### src/rtl/fp_add_pkg.sv
// Shared types, widths and operand classification for the single-precision add sequencer.
package fp_add_pkg;

    localparam int unsigned FP_W   = 32;
    localparam int unsigned RM_W   = 3;
    localparam int unsigned FLAG_W = 5;
    localparam int unsigned CNT_W  = 4;

    localparam int unsigned FLAG_NV = 4;
    localparam int unsigned FLAG_DZ = 3;
    localparam int unsigned FLAG_OF = 2;
    localparam int unsigned FLAG_UF = 1;
    localparam int unsigned FLAG_NX = 0;

    localparam logic [FP_W-1:0] QNAN = 32'h7fc00000;

    typedef enum logic [RM_W-1:0] {
        RNE = 3'b000,
        RTZ = 3'b001,
        RDN = 3'b010,
        RUP = 3'b011,
        RMM = 3'b100,
        DYN = 3'b111
    } rm_e;

    typedef enum logic [1:0] {
        IDLE,
        EXEC,
        RESP
    } state_e;

    typedef struct packed {
        logic is_zero;
        logic is_snan;
        logic is_qnan;
        logic is_inf;
    } fp_class_t;

    // IEEE-754 single-precision special-value decode; mant[22] separates quiet from signalling NaN.
    function automatic fp_class_t fp_classify(input logic [FP_W-1:0] x);
        fp_class_t c;
        logic      exp_max;
        logic      mant_zero;
        exp_max   = &x[30:23];
        mant_zero = ~|x[22:0];
        c.is_zero = ~|x[30:0];
        c.is_inf  = exp_max & mant_zero;
        c.is_qnan = exp_max & x[22];
        c.is_snan = exp_max & ~mant_zero & ~x[22];
        return c;
    endfunction

endpackage

### src/rtl/fp_add_classify.sv
// Classifies both adder operands and detects an inf + (-inf) cancellation.
module fp_add_classify
    import fp_add_pkg::*;
(
    input  logic [FP_W-1:0] a,
    input  logic [FP_W-1:0] b,
    output fp_class_t       cls_a,
    output fp_class_t       cls_b,
    output logic            inf_cancel
);

    assign cls_a      = fp_classify(a);
    assign cls_b      = fp_classify(b);
    assign inf_cancel = cls_a.is_inf & cls_b.is_inf & (a[31] ^ b[31]);

endmodule

### src/rtl/fp_add_seq_ctrl.sv
// Issue/response sequencer around the combinational single-precision adder, with sticky fflags.
// Optional macro FP_ADD_ZERO_BYPASS_EN: x +/- 0 requests are answered directly without waiting on the adder.
module fp_add_seq_ctrl
    import fp_add_pkg::*;
#(
    parameter int unsigned ADDER_LATENCY = 1
) (
    input  logic              clk,
    input  logic              rst,
    input  logic              req_valid,
    output logic              req_ready,
    input  logic [FP_W-1:0]   req_a,
    input  logic [FP_W-1:0]   req_b,
    input  logic              req_sub,
    input  logic [RM_W-1:0]   req_rm,
    input  logic [RM_W-1:0]   frm,
    output logic [FP_W-1:0]   add_a,
    output logic [FP_W-1:0]   add_b,
    output logic [RM_W-1:0]   add_rm,
    input  logic [FP_W-1:0]   add_result,
    input  logic              add_overflow,
    input  logic              add_underflow,
    output logic              resp_valid,
    input  logic              resp_ready,
    output logic [FP_W-1:0]   resp_result,
    output logic [FLAG_W-1:0] resp_flags,
    output logic              resp_illegal,
    output logic [FLAG_W-1:0] fflags,
    input  logic              flags_clr,
    output logic              busy
);

    state_e              state;
    state_e              state_d;
    logic [CNT_W-1:0]    cnt;
    logic [RM_W-1:0]     rm_c;
    logic                rm_illegal_c;
    logic [FP_W-1:0]     b_eff_c;
    logic                bypass_c;
    logic [FP_W-1:0]     byp_result_c;
    fp_class_t           cls_a;
    fp_class_t           cls_b;
    logic                inf_cancel;
    logic                nv_c;
    logic [FLAG_W-1:0]   new_flags_c;
    logic                issue_exe;
    logic                issue_byp;
    logic                issue_ill;
    logic                capture;

    assign rm_c         = (req_rm == DYN) ? frm : req_rm;
    assign rm_illegal_c = rm_c[2] & (rm_c[1] | rm_c[0]);
    assign b_eff_c      = {req_b[31] ^ req_sub, req_b[30:0]};

    // Invalid detection runs on the held adder inputs, in step with the sampled result.
    fp_add_classify u_cls (
        .a          (add_a),
        .b          (add_b),
        .cls_a      (cls_a),
        .cls_b      (cls_b),
        .inf_cancel (inf_cancel)
    );

    logic unused_cls;
    assign unused_cls = &{cls_a.is_zero, cls_a.is_qnan, cls_a.is_inf,
                          cls_b.is_zero, cls_b.is_qnan, cls_b.is_inf};

    assign nv_c = inf_cancel | cls_a.is_snan | cls_b.is_snan;

    always_comb begin
        new_flags_c          = '0;
        new_flags_c[FLAG_NV] = nv_c;
        new_flags_c[FLAG_OF] = add_overflow;
        new_flags_c[FLAG_UF] = add_underflow;
        new_flags_c[FLAG_NX] = add_overflow | add_underflow;
    end

`ifdef FP_ADD_ZERO_BYPASS_EN
    fp_class_t req_cls_a;
    fp_class_t req_cls_b;
    logic      req_inf_cancel;

    fp_add_classify u_req_cls (
        .a          (req_a),
        .b          (b_eff_c),
        .cls_a      (req_cls_a),
        .cls_b      (req_cls_b),
        .inf_cancel (req_inf_cancel)
    );

    logic unused_req_cls;
    assign unused_req_cls = &{req_cls_a.is_inf, req_cls_b.is_inf, req_inf_cancel};

    assign bypass_c = (req_cls_a.is_zero ^ req_cls_b.is_zero)
                    & ~(req_cls_a.is_snan | req_cls_a.is_qnan | req_cls_b.is_snan | req_cls_b.is_qnan);
    assign byp_result_c = req_cls_a.is_zero ? b_eff_c : req_a;
`else
    assign bypass_c     = 1'b0;
    assign byp_result_c = '0;
`endif

    always_ff @(posedge clk) begin
        if (rst) state <= IDLE;
        else     state <= state_d;
    end

    always_comb begin
        state_d   = state;
        issue_exe = 1'b0;
        issue_byp = 1'b0;
        issue_ill = 1'b0;
        capture   = 1'b0;
        case (state)
            IDLE: begin
                if (req_valid) begin
                    if (rm_illegal_c) begin
                        issue_ill = 1'b1;
                        state_d   = RESP;
                    end else if (bypass_c) begin
                        issue_byp = 1'b1;
                        state_d   = RESP;
                    end else begin
                        issue_exe = 1'b1;
                        state_d   = EXEC;
                    end
                end
            end
            EXEC: begin
                if (cnt == '0) begin
                    capture = 1'b1;
                    state_d = RESP;
                end
            end
            RESP: begin
                if (resp_ready) state_d = IDLE;
            end
            default: state_d = IDLE;
        endcase
    end

    // Handshake outputs track the next state so they are valid straight out of the flops.
    always_ff @(posedge clk) begin
        if (rst) begin
            req_ready    <= 1'b1;
            busy         <= 1'b0;
            resp_valid   <= 1'b0;
            add_a        <= '0;
            add_b        <= '0;
            add_rm       <= '0;
            cnt          <= '0;
            resp_result  <= '0;
            resp_flags   <= '0;
            resp_illegal <= 1'b0;
            fflags       <= '0;
        end else begin
            req_ready  <= (state_d == IDLE);
            busy       <= (state_d != IDLE);
            resp_valid <= (state_d == RESP);

            if (issue_exe | issue_byp) begin
                add_a  <= req_a;
                add_b  <= b_eff_c;
                add_rm <= rm_c;
            end

            if (issue_exe)                        cnt <= CNT_W'(ADDER_LATENCY - 1);
            else if (state == EXEC && cnt != '0)  cnt <= cnt - CNT_W'(1);

            if (issue_ill) begin
                resp_result  <= QNAN;
                resp_flags   <= '0;
                resp_illegal <= 1'b1;
            end else if (issue_byp) begin
                resp_result  <= byp_result_c;
                resp_flags   <= '0;
                resp_illegal <= 1'b0;
            end else if (capture) begin
                resp_result  <= nv_c ? QNAN : add_result;
                resp_flags   <= new_flags_c;
                resp_illegal <= 1'b0;
            end

            // A clear coinciding with a capture still keeps that operation's flags.
            fflags <= (flags_clr ? '0 : fflags) | (capture ? new_flags_c : '0);
        end
    end

endmodule

### config.mk
export PLATFORM = asap7
export DESIGN_NAME = fp_add_seq_ctrl
export DESIGN_NICKNAME = d
export VERILOG_FILES = /design/src/rtl/fp_add_pkg.sv /design/src/rtl/fp_add_classify.sv /design/src/rtl/fp_add_seq_ctrl.sv
export SDC_FILE = /design/constraint.sdc
export NUM_CORES = 1
export LEC_CHECK = 0
export ABC_CLOCK_PERIOD_IN_PS = 190
export BUFFER_PORTS_ARGS = -buffer_cell BUFx4_ASAP7_75t_R
export CAP_MARGIN = 5
export CORE_MARGIN = 1
export CORE_UTILIZATION = 46
export CORNER = BC
export DETAILED_ROUTE_END_ITERATION = 8
export PLACE_DENSITY = 0.79
export SYNTH_ARGS = -nofsm -noshare
export SYNTH_HDL_FRONTEND = slang
export SYNTH_SLANG_ARGS = --single-unit
### constraint.sdc
# times in ps, capacitances in fF
create_clock -name clk -period 190 [get_ports clk]
set_input_delay 19 -clock clk [delete_from_list [all_inputs] [get_ports clk]]
set_output_delay 19 -clock clk [all_outputs]
set_load 2 [all_outputs]
==> results.md, run 1 <==
- Status: finished with violations
- Failing checks: negative setup slack
- Critical Path RT: ~250 ps
- YS warnings: 1
- F_max: just under 5000 MHz
- Startpoint Class: register
- # DRC: 0
- Tightest Pin Transition: 108 ps
- Reg2reg setup slack: -15 ps
- Share of layout cells above drive strength 1: 0.578
- Slack of the critical path: -14.9 ps
- Core Box Area: roughly 160 sq um
- Clock Latency Late Sink: 61 ps
- Layout area overhead: 64.1%
- Max-slew violations: 0
- Initial DRC Count: 180
- Slew HR: 0.664
- Total grt overflow: 0
- Max Cap Violations: 0
- DIE WIDTH: 14.6 um
- Most common cell after layout, fill and taps aside: BUFx4
- Post-route ant nets: 0
- Cell variety after synth: 37
- Dpl cells: 877
- Hold/Removal Path Class: input port to register
- Mapped Avg Cell Area: 0.126 sq um
- Synth area leader: DFFHQNx1
- Synthesized flop and latch total: 116
- Reg clk slew, reported paths: between 10 and 15 ps
- GPL Wtd Cong: 0.568
- LEAKAGE: 0.0788 uW
- DR WL/cell: 1.95 um
- DRT Pass-1 Iters: 4
- Fin. Hold Viols: 0
- Post-Syn Area: about 74 sq um
- Final Setup Violations: 34
- Routed wire length: 2.19 mm
- CTS tree: built
- End point of the critical path: resp_result[21]
- Htree depth: 4
- Final cell count without fillers: 1124
- Max FO, Critical Path: 12
- Cell depth of the worst flop-to-flop path: 7
- I/O Buffers: 220
- Detail Placement HPWL: approximately 1.4 mm
- Std cell rows: 46
- Max VDD drop: between 10000 and 15000 uV
- Fin nets: 1129
- Gr usage total: 0.122
- CTS Root Cell: BUFx4
- Vias: 7143
- Clk buf depth: 2
- Unrepaired setup endpoints after global routing: yes
- Post-synth top area share: 0.460
- Setup Total Neg Slack: -439 ps
- Final Util: 0.772
- Worst Skew: around 3.6 ps
- Pre-CTS setup slack: -14.7 ps
- Hold slack: ~1.6 ps
- Vias/cell: between 6 and 7
- Worst r2r dst: resp_result[21]
- Die H: 14.6 um
- Post-synthesis cell count: 582
- Num CTS Buffers: 17
- PwrDens: 26100 mW/mm^2
- Launch point of the worst path: add_b[25]
- Die area: ~210 sq um
- Top post-synthesis cells by area: DFFHQNx1 (46%), AO21x1 (11%), OA211x2 (11%)
- Most frequent cells in the layout: BUFx4 (221), BUFx2 (210), INVx1 (127)
- Starting Density: 0.471
- Vias in the first global route: 7033
- Endpoint class of the critical path: register
- First-pass GRT wire length: 3.34 mm
- Post-layout min period: 205 ps
- Worst reg2reg path startpoint: add_b[25]
- Top-Level Pins: 223
- Final period util: 1.08
- Largest net degree at the start of global routing: 72
- Sink Count: 116
- CP Class: register to register
- Hold Path Cell Cnt: 4
- Post-synthesis sequential area ratio: 0.460
- Antenna Cells: 0
- Worst Path Arrival: 261 ps
[how the worst min path moves through the flow]
stage | startpoint | endpoint | slack (ps)
2_1_floorplan | add_underflow | fflags[1] | 21
3_3_place_gp | resp_result[29] | resp_result[29] | 39
3_5_place_dp | resp_result[24] | resp_result[24] | 39
4_1_cts | add_result[3] | resp_result[3] | -12
5_1_grt | add_result[31] | resp_result[31] | 0.06
6_report | resp_ready | state[1] | 2
[registers in the layout, summed over array words and instances, names as in the netlist]
name and cells:
busy 1, add_a 32, resp_result 32, cnt 4, add_rm 3, resp_flags 4, resp_illegal 1, add_b 32
state 2, req_ready 1, fflags 4
[worst max-delay path, cell delays in order, from the launching register on]
cell and delay [ps]:
DFFHQNx1 39, OR4x2 34, OR3x4 33, AO31x2 15, OA31x2 19, AO21x2 24, BUFx6f 18, AND3x1 14
[synth_stat cells]
library cell,number
INVx1,128
DFFHQNx1,116
AO21x1,91
OA211x2,68
BUFx2,38
NOR2x1,34
AND3x1,26
AOI221x1,10
AND4x1,8
NAND2x1,6
OR2x2,6
AND2x2,5
OA21x2,5
AND5x1,4
BUFx6f,3
OAI21x1,3
OR4x1,3
AND3x2,2
AND4x2,2
AOI22x1,2
NAND3x1,2
OA22x2,2
OR3x1,2
OR4x2,2
XNOR2x2,2
AO21x2,1
AO31x2,1
AOI211x1,1
AOI21x1,1
BUFx3,1
BUFx8,1
NOR2x2,1
OA31x2,1
OR3x4,1
OR5x1,1
TIELOx1,1
XOR2x2,1
[metrics by stage]
stage / area (sq um) / power (uW)
6_report: 121 / 3150
5_1_grt: 121 / 3210
4_1_cts: 119 / 3130
3_5_place_dp: 98.4 / 1740
3_3_place_gp: 98.4 / 1740
2_1_floorplan: 74.0 / 1490
[area by class of cell]
class	instances	area [sq um]
Clock inverter	6	0.496
Multi-Input combinational cell	294	31.0
Tie cell	2	0.0875
Inverter	128	5.61
Tap cell	92	2.68
Clock buffer	26	5.93
Fill cell	656	35.6
Timing Repair Buffer	460	41.1
Sequential cell	116	33.8
[report_power, final]
part	internal (uW)	switching [uW]	total, uW	leakage, uW
Clock	901	416	1320	0.00611
Sequential	1030	45.2	1080	0.0188
Combinational	447	302	750	0.0539
[cells by family (layout without fill, tap and decap cells)]
family / Yosys count / after routing / synth area share
DFF: 116 / 116 / 0.460
other: 1 / 2 / 0.000595
and+or+nand+nor: 105 / 105 / 0.134
xor gates and xnor gates: 3 / 3 / 0.00654
AOI/OAI and AO/OA: 186 / 186 / 0.275
buffers and inverters: 171 / 620 / 0.123
[per-layer routing]
layer | up-vias | wire length, um | part of all wire | GRT usage
M1 | 2816 | - | - | -
M2 | 3672 | 703 | 0.32 | 0.241
M3 | 532 | 1050 | 0.48 | 0.244
M4 | 121 | 311 | 0.14 | 0.0635
M5 | 2 | 119 | 0.054 | 0.0489
M6 | 0 | 0 | 0 | 0
M7 | - | 0 | 0 | 0
[timing repair]
item,4_1_cts,5_1_grt
setup endpoints to repair,34,35
setup buffers,2,0
hold buffers,183,27
pin swaps,5,1
gates cloned,2,1
gates resized for setup,5,4
endpoints found under the hold margin,107,27
(Power assumes the default switching activity.)
==> run 2: changes to the inputs <==
- ABC_CLOCK_PERIOD_IN_PS: 190 -> 210
- CORE_UTILIZATION: 46 -> 50
- PLACE_DENSITY: 0.79 -> 0.81
- clock period: 190 -> 210 ps (I/O delays scaled with it)
==> results.md, run 2 (synthesis gave the netlist of run 1 again) <==
- Status: finished clean (was finished with violations)
- Worst r2r dst: resp_result[7] (was resp_result[21])
- Final period util: 0.989 (was 1.08)
- Worst path max stage delay: 39 ps (about the same)
- Post-route ant nets: 0 (unchanged)
- Detail Placement HPWL: 1.37 mm (was 1.39 mm)
- PwrDens: 22600 mW/mm^2 (was 26100 mW/mm^2)
- Final Setup Violations: 0 (was 34)
- Most common cell after layout, fill and taps aside: BUFx4 (unchanged)
- Vias/cell: 6.45 (was 6.35)
- Max-slew violations: 0 (unchanged)
- Reg clk slew, reported paths: 10 ps (was 11 ps)
- Std cell rows: 44 (was 46)
- Critical path's slowest cell: DFFHQNx1 (unchanged)
- CP delay by family, top: simple AND/OR/NAND/NOR gates (unchanged)
- DRT Pass-1 Iters: 3 (was 4)
- Initial DRC Count: 138 (was 180)
- Antenna Cells: 0 (unchanged)
- M2 wire length: 669 um (was 703 um)
- DIE WIDTH: 14.1 um (was 14.6 um)
- Cell depth of the worst flop-to-flop path: 7 (unchanged)
- Most frequent cells in the layout: BUFx4 (221), BUFx2 (192), INVx1 (128) (was BUFx4 (221), BUFx2 (210), INVx1 (127))
- CP Class: register to register (unchanged)
- Hold Path Cell Cnt: 4 (unchanged)
- Worst Path Arrival: 258 ps (was 261 ps)
- Hold/Removal Path Class: input port to register (unchanged)
- Post-layout min period: 208 ps (was 205 ps)
- Launch point of the worst path: add_b[1] (was add_b[25])
- Hold slack: 1.82 ps (was 1.61 ps)
- Largest net degree at the start of global routing: 55 (was 72)
- Startpoint Class: register (unchanged)
- Die area: 200 sq um (was 214 sq um)
- Max Cap Violations: 0 (unchanged)
- Critical Path Stages: 7 (unchanged)
- GPL Wtd Cong: 0.581 (was 0.568)
- Slew HR: 0.741 (was 0.664)
- Routed wire length: 2.11 mm (was 2.19 mm)
- Largest registers: add_a x32, add_b x32, resp_result x32 (unchanged)
- LEAKAGE: 0.0749 uW (was 0.0788 uW)
- Sink Count: 116 (unchanged)
- Fin. Hold Viols: 0 (unchanged)
- M3 wire len: 1.04 mm (was 1.05 mm)
- End point of the critical path: resp_result[7] (was resp_result[21])
- Num CTS Buffers: 17 (unchanged)
- Vias in the first global route: 6861 (was 7033)
- Placed Area: 97.5 sq um (was 98.4 sq um)
- CTS Root Cell: BUFx4 (unchanged)
- Vias: 7026 (was 7143)
- Footprint of the multi-input gates: 30.6 sq um (was 31.0 sq um)
- Gr usage total: 0.128 (was 0.122)
- # DRC: 0 (unchanged)
- Share of layout cells above drive strength 1: 0.561 (was 0.578)
- I/O Buffers: 220 (unchanged)
- Top-Level Pins: 223 (unchanged)
- Clk buf depth: 2 (unchanged)
- M4 WL: 287 um (was 311 um)
- Die H: 14.1 um (was 14.6 um)
- Seq. cell area: 33.8 sq um (unchanged)
- CTS tree: built (unchanged)
- Worst reg2reg path startpoint: add_b[1] (was add_b[25])
- Htree depth: 4 (unchanged)
- Max FO, Critical Path: 9 (was 12)
- First-pass GRT wire length: 3.24 mm (was 3.34 mm)
- Post-CTS sizing: 0 (was 5)
- Fin nets: 1100 (was 1129)
- Worst path bufs/invs: 1 (unchanged)
- CP cell instances: AND4x1, AND5x1, AO31x2, OA31x2, AO21x2, BUFx6f, AND3x2 (was OR4x2, OR3x4, AO31x2, OA31x2, AO21x2, BUFx6f, AND3x1)
- Endpoint class of the critical path: register (unchanged)
- DR WL/cell: 1.94 um (was 1.95 um)
- Max VDD drop: 8680 uV (was 10200 uV)
- Critical Path RT: 260 ps (was 246 ps)
- Layout area overhead: 58.5% (was 64.1%)
- Total grt overflow: 0 (unchanged)
- Fillers: 609 (was 656)
- Worst Skew: 4.86 ps (was 3.62 ps)
- Reg2reg setup slack: 2 ps (was -15 ps)
- F_max: 4820 MHz (was 4880 MHz)
- Core Box Area: 144 sq um (was 156 sq um)
- Clock Latency Late Sink: 62 ps (was 61 ps)
- Tightest Pin Transition: 83.0 ps (was 108 ps)
- Final instance area: 117 sq um (was 121 sq um)
- Starting Density: 0.512 (was 0.471)
-- run 2: worst register-to-register path, stage by stage, from the launching register on --
cell and delay, ps:
DFFHQNx1 39, AND4x1 23, AND5x1 34, AO31x2 18, OA31x2 22, AO21x2 21
BUFx6f 17, AND3x2 21
-- run 2: repair_timing --
item                                   in CTS  in global routing
setup buffers                               0                  1
hold buffers                              181                  7
endpoints found under the hold margin     106                 10
setup endpoints to repair                   0                 34
-- run 2: per-stage QoR --
stage,util,worst slack [ps],setup TNS (ps),power [uW],std cells
global route,0.811,-0.122,-0.122,2700,1090
finish,0.811,2.38,0,2640,1090
floorplan,-,3.70,0,1340,583
global placement,0.678,3.72,0,1560,870
CTS,0.807,0.680,0,2630,1082
detailed placement,0.678,1.71,0,1570,870
-- run 2: how the worst min path moves through the flow --
stage	start	endpoint	slack, ps
final	req_rm[2]	add_rm[1]	2
after global placement	resp_result[27]	resp_result[27]	39
after floorplan	add_underflow	fflags[1]	23
after CTS	resp_ready	state[1]	-8
after detailed placement	resp_result[29]	resp_result[29]	40
after global routing	req_b[31]	add_b[31]	0.5
-- run 2: per-layer routing --
metal / GRT usage / part of all wire / up-vias
M7: 0 / 0 / -
M6: 0 / 0 / 0
M5: 0.0460 / 0.054 / 0
M4: 0.0676 / 0.14 / 123
M3: 0.269 / 0.49 / 554
M2: 0.243 / 0.32 / 3592
M1: - / - / 2757
-- run 2: area by class of cell --
cell class              instances  area share
well taps                      88      0.0220
repair buffers                431       0.331
multi-input cells             294       0.262
clock buffers                  31      0.0454
tie cells                       2    0.000751
flip-flops and latches        116       0.290
inverters                     128      0.0480
-- run 2: where the power goes --
group / internal [uW] / switching (uW)
Combinational: 391 / 268
Clock: 669 / 331
Sequential: 937 / 40.2
==> run 3: changes to the inputs <==
- SYNTH_HIERARCHICAL: default -> 1
- SYNTH_MINIMUM_KEEP_SIZE: default -> 0
==> results.md, run 3 <==
- CP cell instances: INVx2, OR4x1, OR5x1, NOR3x1, AND5x2, NOR3x2, BUFx6f, AND3x1, AO21x1, AND2x2 (was AND4x1, AND5x1, AO31x2, OA31x2, AO21x2, BUFx6f, AND3x2)
- Most frequent cells in the layout: BUFx4 (221), DFFHQNx1 (116), INVx1 (115) (was BUFx4 (221), BUFx2 (192), INVx1 (128))
- CTS Root Cell: BUFx4 (unchanged)
- Final Setup Violations: 34 (was 0)
- Failing checks: negative setup slack
- LEAKAGE: 0.0808 uW (was 0.0749 uW)
- Vias/cell: 6.35 (was 6.45)
- Share of layout cells above drive strength 1: 0.632 (was 0.561)
- Detail Placement HPWL: 1.41 mm (was 1.37 mm)
- Htree depth: 4 (unchanged)
- Post-layout min period: 244 ps (was 208 ps)
- Fin. Hold Viols: 0 (unchanged)
- Post-synthesis cell count: 602 (was 582)
- Reg clk slew, reported paths: 10 ps (about the same)
- Critical path's slowest cell: DFFHQNx1 (unchanged)
- Unrepaired setup endpoints after global routing: yes
- CP Class: register to register (unchanged)
- Worst path bufs/invs: 2 (was 1)
- Core Box Area: 144 sq um (unchanged)
- Hold/Removal Path Class: input port to register (unchanged)
- # DRC: 0 (unchanged)
- Starting Density: 0.516 (was 0.512)
- Final period util: 1.16 (was 0.989)
- Most common cell after layout, fill and taps aside: BUFx4 (unchanged)
- DR WL/cell: 1.84 um (was 1.94 um)
- Vias: 6772 (was 7026)
- Startpoint Class: register (unchanged)
- Endpoint class of the critical path: register (unchanged)
- DIE WIDTH: 14.2 um (was 14.1 um)
- Die H: 14.2 um (was 14.1 um)
- Slew HR: 0.647 (was 0.741)
- Gr usage total: 0.113 (was 0.128)
- Placed Area: 102 sq um (was 97.5 sq um)
- Dpl cells: 938 (was 870)
- Reg2reg setup slack: -34 ps (was 2 ps)
- Antenna Cells: 0 (unchanged)
- Routed wire length: 1.96 mm (was 2.11 mm)
- Post-route ant nets: 0 (unchanged)
- Mapped Avg Cell Area: 0.123 sq um (was 0.126 sq um)
- Max-slew violations: 0 (unchanged)
- Critical Path RT: 265 ps (was 260 ps)
- Worst Path Arrival: 299 ps (was 258 ps)
- Clock Latency Late Sink: 63 ps (was 62 ps)
- Slack of the critical path: -34.0 ps (was 2.38 ps)
- Max VDD drop: 6840 uV (was 8680 uV)
- Largest net degree at the start of global routing: 69 (was 55)
- CP delay by family, top: simple AND/OR/NAND/NOR gates (unchanged)
- Status: finished with violations (was finished clean)
- Std cell rows: 44 (unchanged)
- Power, Total: 2530 uW (was 2640 uW)
- Num CTS Buffers: 17 (unchanged)
- Worst path max stage delay: 39 ps (about the same)
- Final cell count without fillers: 1067 (was 1090)
- Layout area overhead: 54.5% (was 58.5%)
- Largest registers: add_a x32, add_b x32, resp_result x32 (unchanged)
- Die area: 201 sq um (was 200 sq um)
- Fin nets: 1076 (was 1100)
- Max FO, Critical Path: 17 (was 9)
- I/O Buffers: 220 (unchanged)
- Initial DRC Count: 119 (was 138)
- Sink Count: 116 (unchanged)
- Post-Syn Area: 74.1 sq um (was 73.5 sq um)
- Max Cap Violations: 0 (unchanged)
- F_max: 4100 MHz (was 4820 MHz)
- Top-Level Pins: 223 (unchanged)
- Fillers: 589 (was 609)
- Pre-CTS setup slack: -26.4 ps (was 1.71 ps)
- Vias in the first global route: 6232 (was 6861)
- First-pass GRT wire length: 2.89 mm (was 3.24 mm)
- Tightest Pin Transition: 113 ps (was 83.0 ps)
- YS warnings: 33 (was 1)
- Final instance area: 114 sq um (was 117 sq um)
- GPL Wtd Cong: 0.560 (was 0.581)
- Worst Skew: 6.48 ps (was 4.86 ps)
- PwrDens: 22100 mW/mm^2 (was 22600 mW/mm^2)
- Total grt overflow: 0 (unchanged)
- Final Util: 0.797 (was 0.811)
- CTS tree: built (unchanged)
- DRT Pass-1 Iters: 4 (was 3)
- Clk buf depth: 2 (unchanged)
==> run 3: cell types whose count changed in the layout (fill, tap and decap cells not counted), sizes merged, moves of 4 or more <==
cell | before | now
BUF | 462 | 408
INV | 128 | 138
OR5 | 1 | 5
AND2 | 5 | 34
AOI21 | 1 | 12
OR2 | 6 | 68
AOI221 | 10 | 0
AND4 | 10 | 5
AO32 | 0 | 4
OA21 | 5 | 9
NOR2 | 35 | 7
AO21 | 92 | 34
AND3 | 28 | 37
==> run 3: timing repair <==
action | 4_1_cts | 5_1_grt
endpoints found under the hold margin | 38 | 66
setup buffers | 0 | 1
cloned | 0 | 1
setup endpoints to repair | 34 | 34
resized for setup | 0 | 1
hold buffers | 36 | 59
==> run 3: final cells by class <==
| type | instances | area [sq um] | area share |
|---|---|---|---|
| clock buffer | 25 | 4.45 | 0.0388 |
| tap | 88 | 2.57 | 0.0224 |
| multi-input combinational | 315 | 31.4 | 0.275 |
| inverter | 131 | 5.99 | 0.0523 |
| clock inverter | 7 | 0.510 | 0.00446 |
| sequential | 116 | 33.8 | 0.295 |
| tie | 2 | 0.0875 | 0.000764 |
| timing repair buffer | 383 | 35.6 | 0.311 |
==> run 3: layer usage <==
metal | up-vias | GRT usage | part of all wire | wire length [um]
M7 | - | 0 | 0 | 0
M3 | 523 | 0.207 | 0.46 | 905
M2 | 3449 | 0.238 | 0.33 | 642
M6 | 0 | 0 | 0 | 0
M4 | 125 | 0.0701 | 0.15 | 302
M1 | 2675 | - | - | -
M5 | 0 | 0.0439 | 0.055 | 107
==> run 3: worst min-delay path, stage by stage <==
cell and delay, ps:
BUFx4 16, OR2x2 15, OA211x2 23
==> run 3: worst paths after layout <==
path	start	end	cells past startpoint
min reg2reg	resp_result[27]	resp_result[27]	2
max	add_a[8]	resp_result[21]	10
max reg2reg	add_a[8]	resp_result[21]	10
min	req_a[13]	add_a[13]	3
==> run 3: report_power, final <==
| part | switching (uW) | leakage, uW | total (uW) | internal (uW) |
|---|---|---|---|---|
| sequential | 24.6 | 0.0188 | 957 | 932 |
| clock | 351 | 0.00444 | 938 | 587 |
| combinational | 252 | 0.0575 | 633 | 381 |
==> run 3: stage by stage <==
| stage | setup TNS [ps] | hold WS (ps) |
|---|---|---|
| floorplan | -661 | 28.6 |
| global placement | -769 | 45.4 |
| detailed placement | -824 | 45.7 |
| CTS | -867 | -17.7 |
| global route | -1325 | -0.973 |
| finish | -1040 | 2.54 |
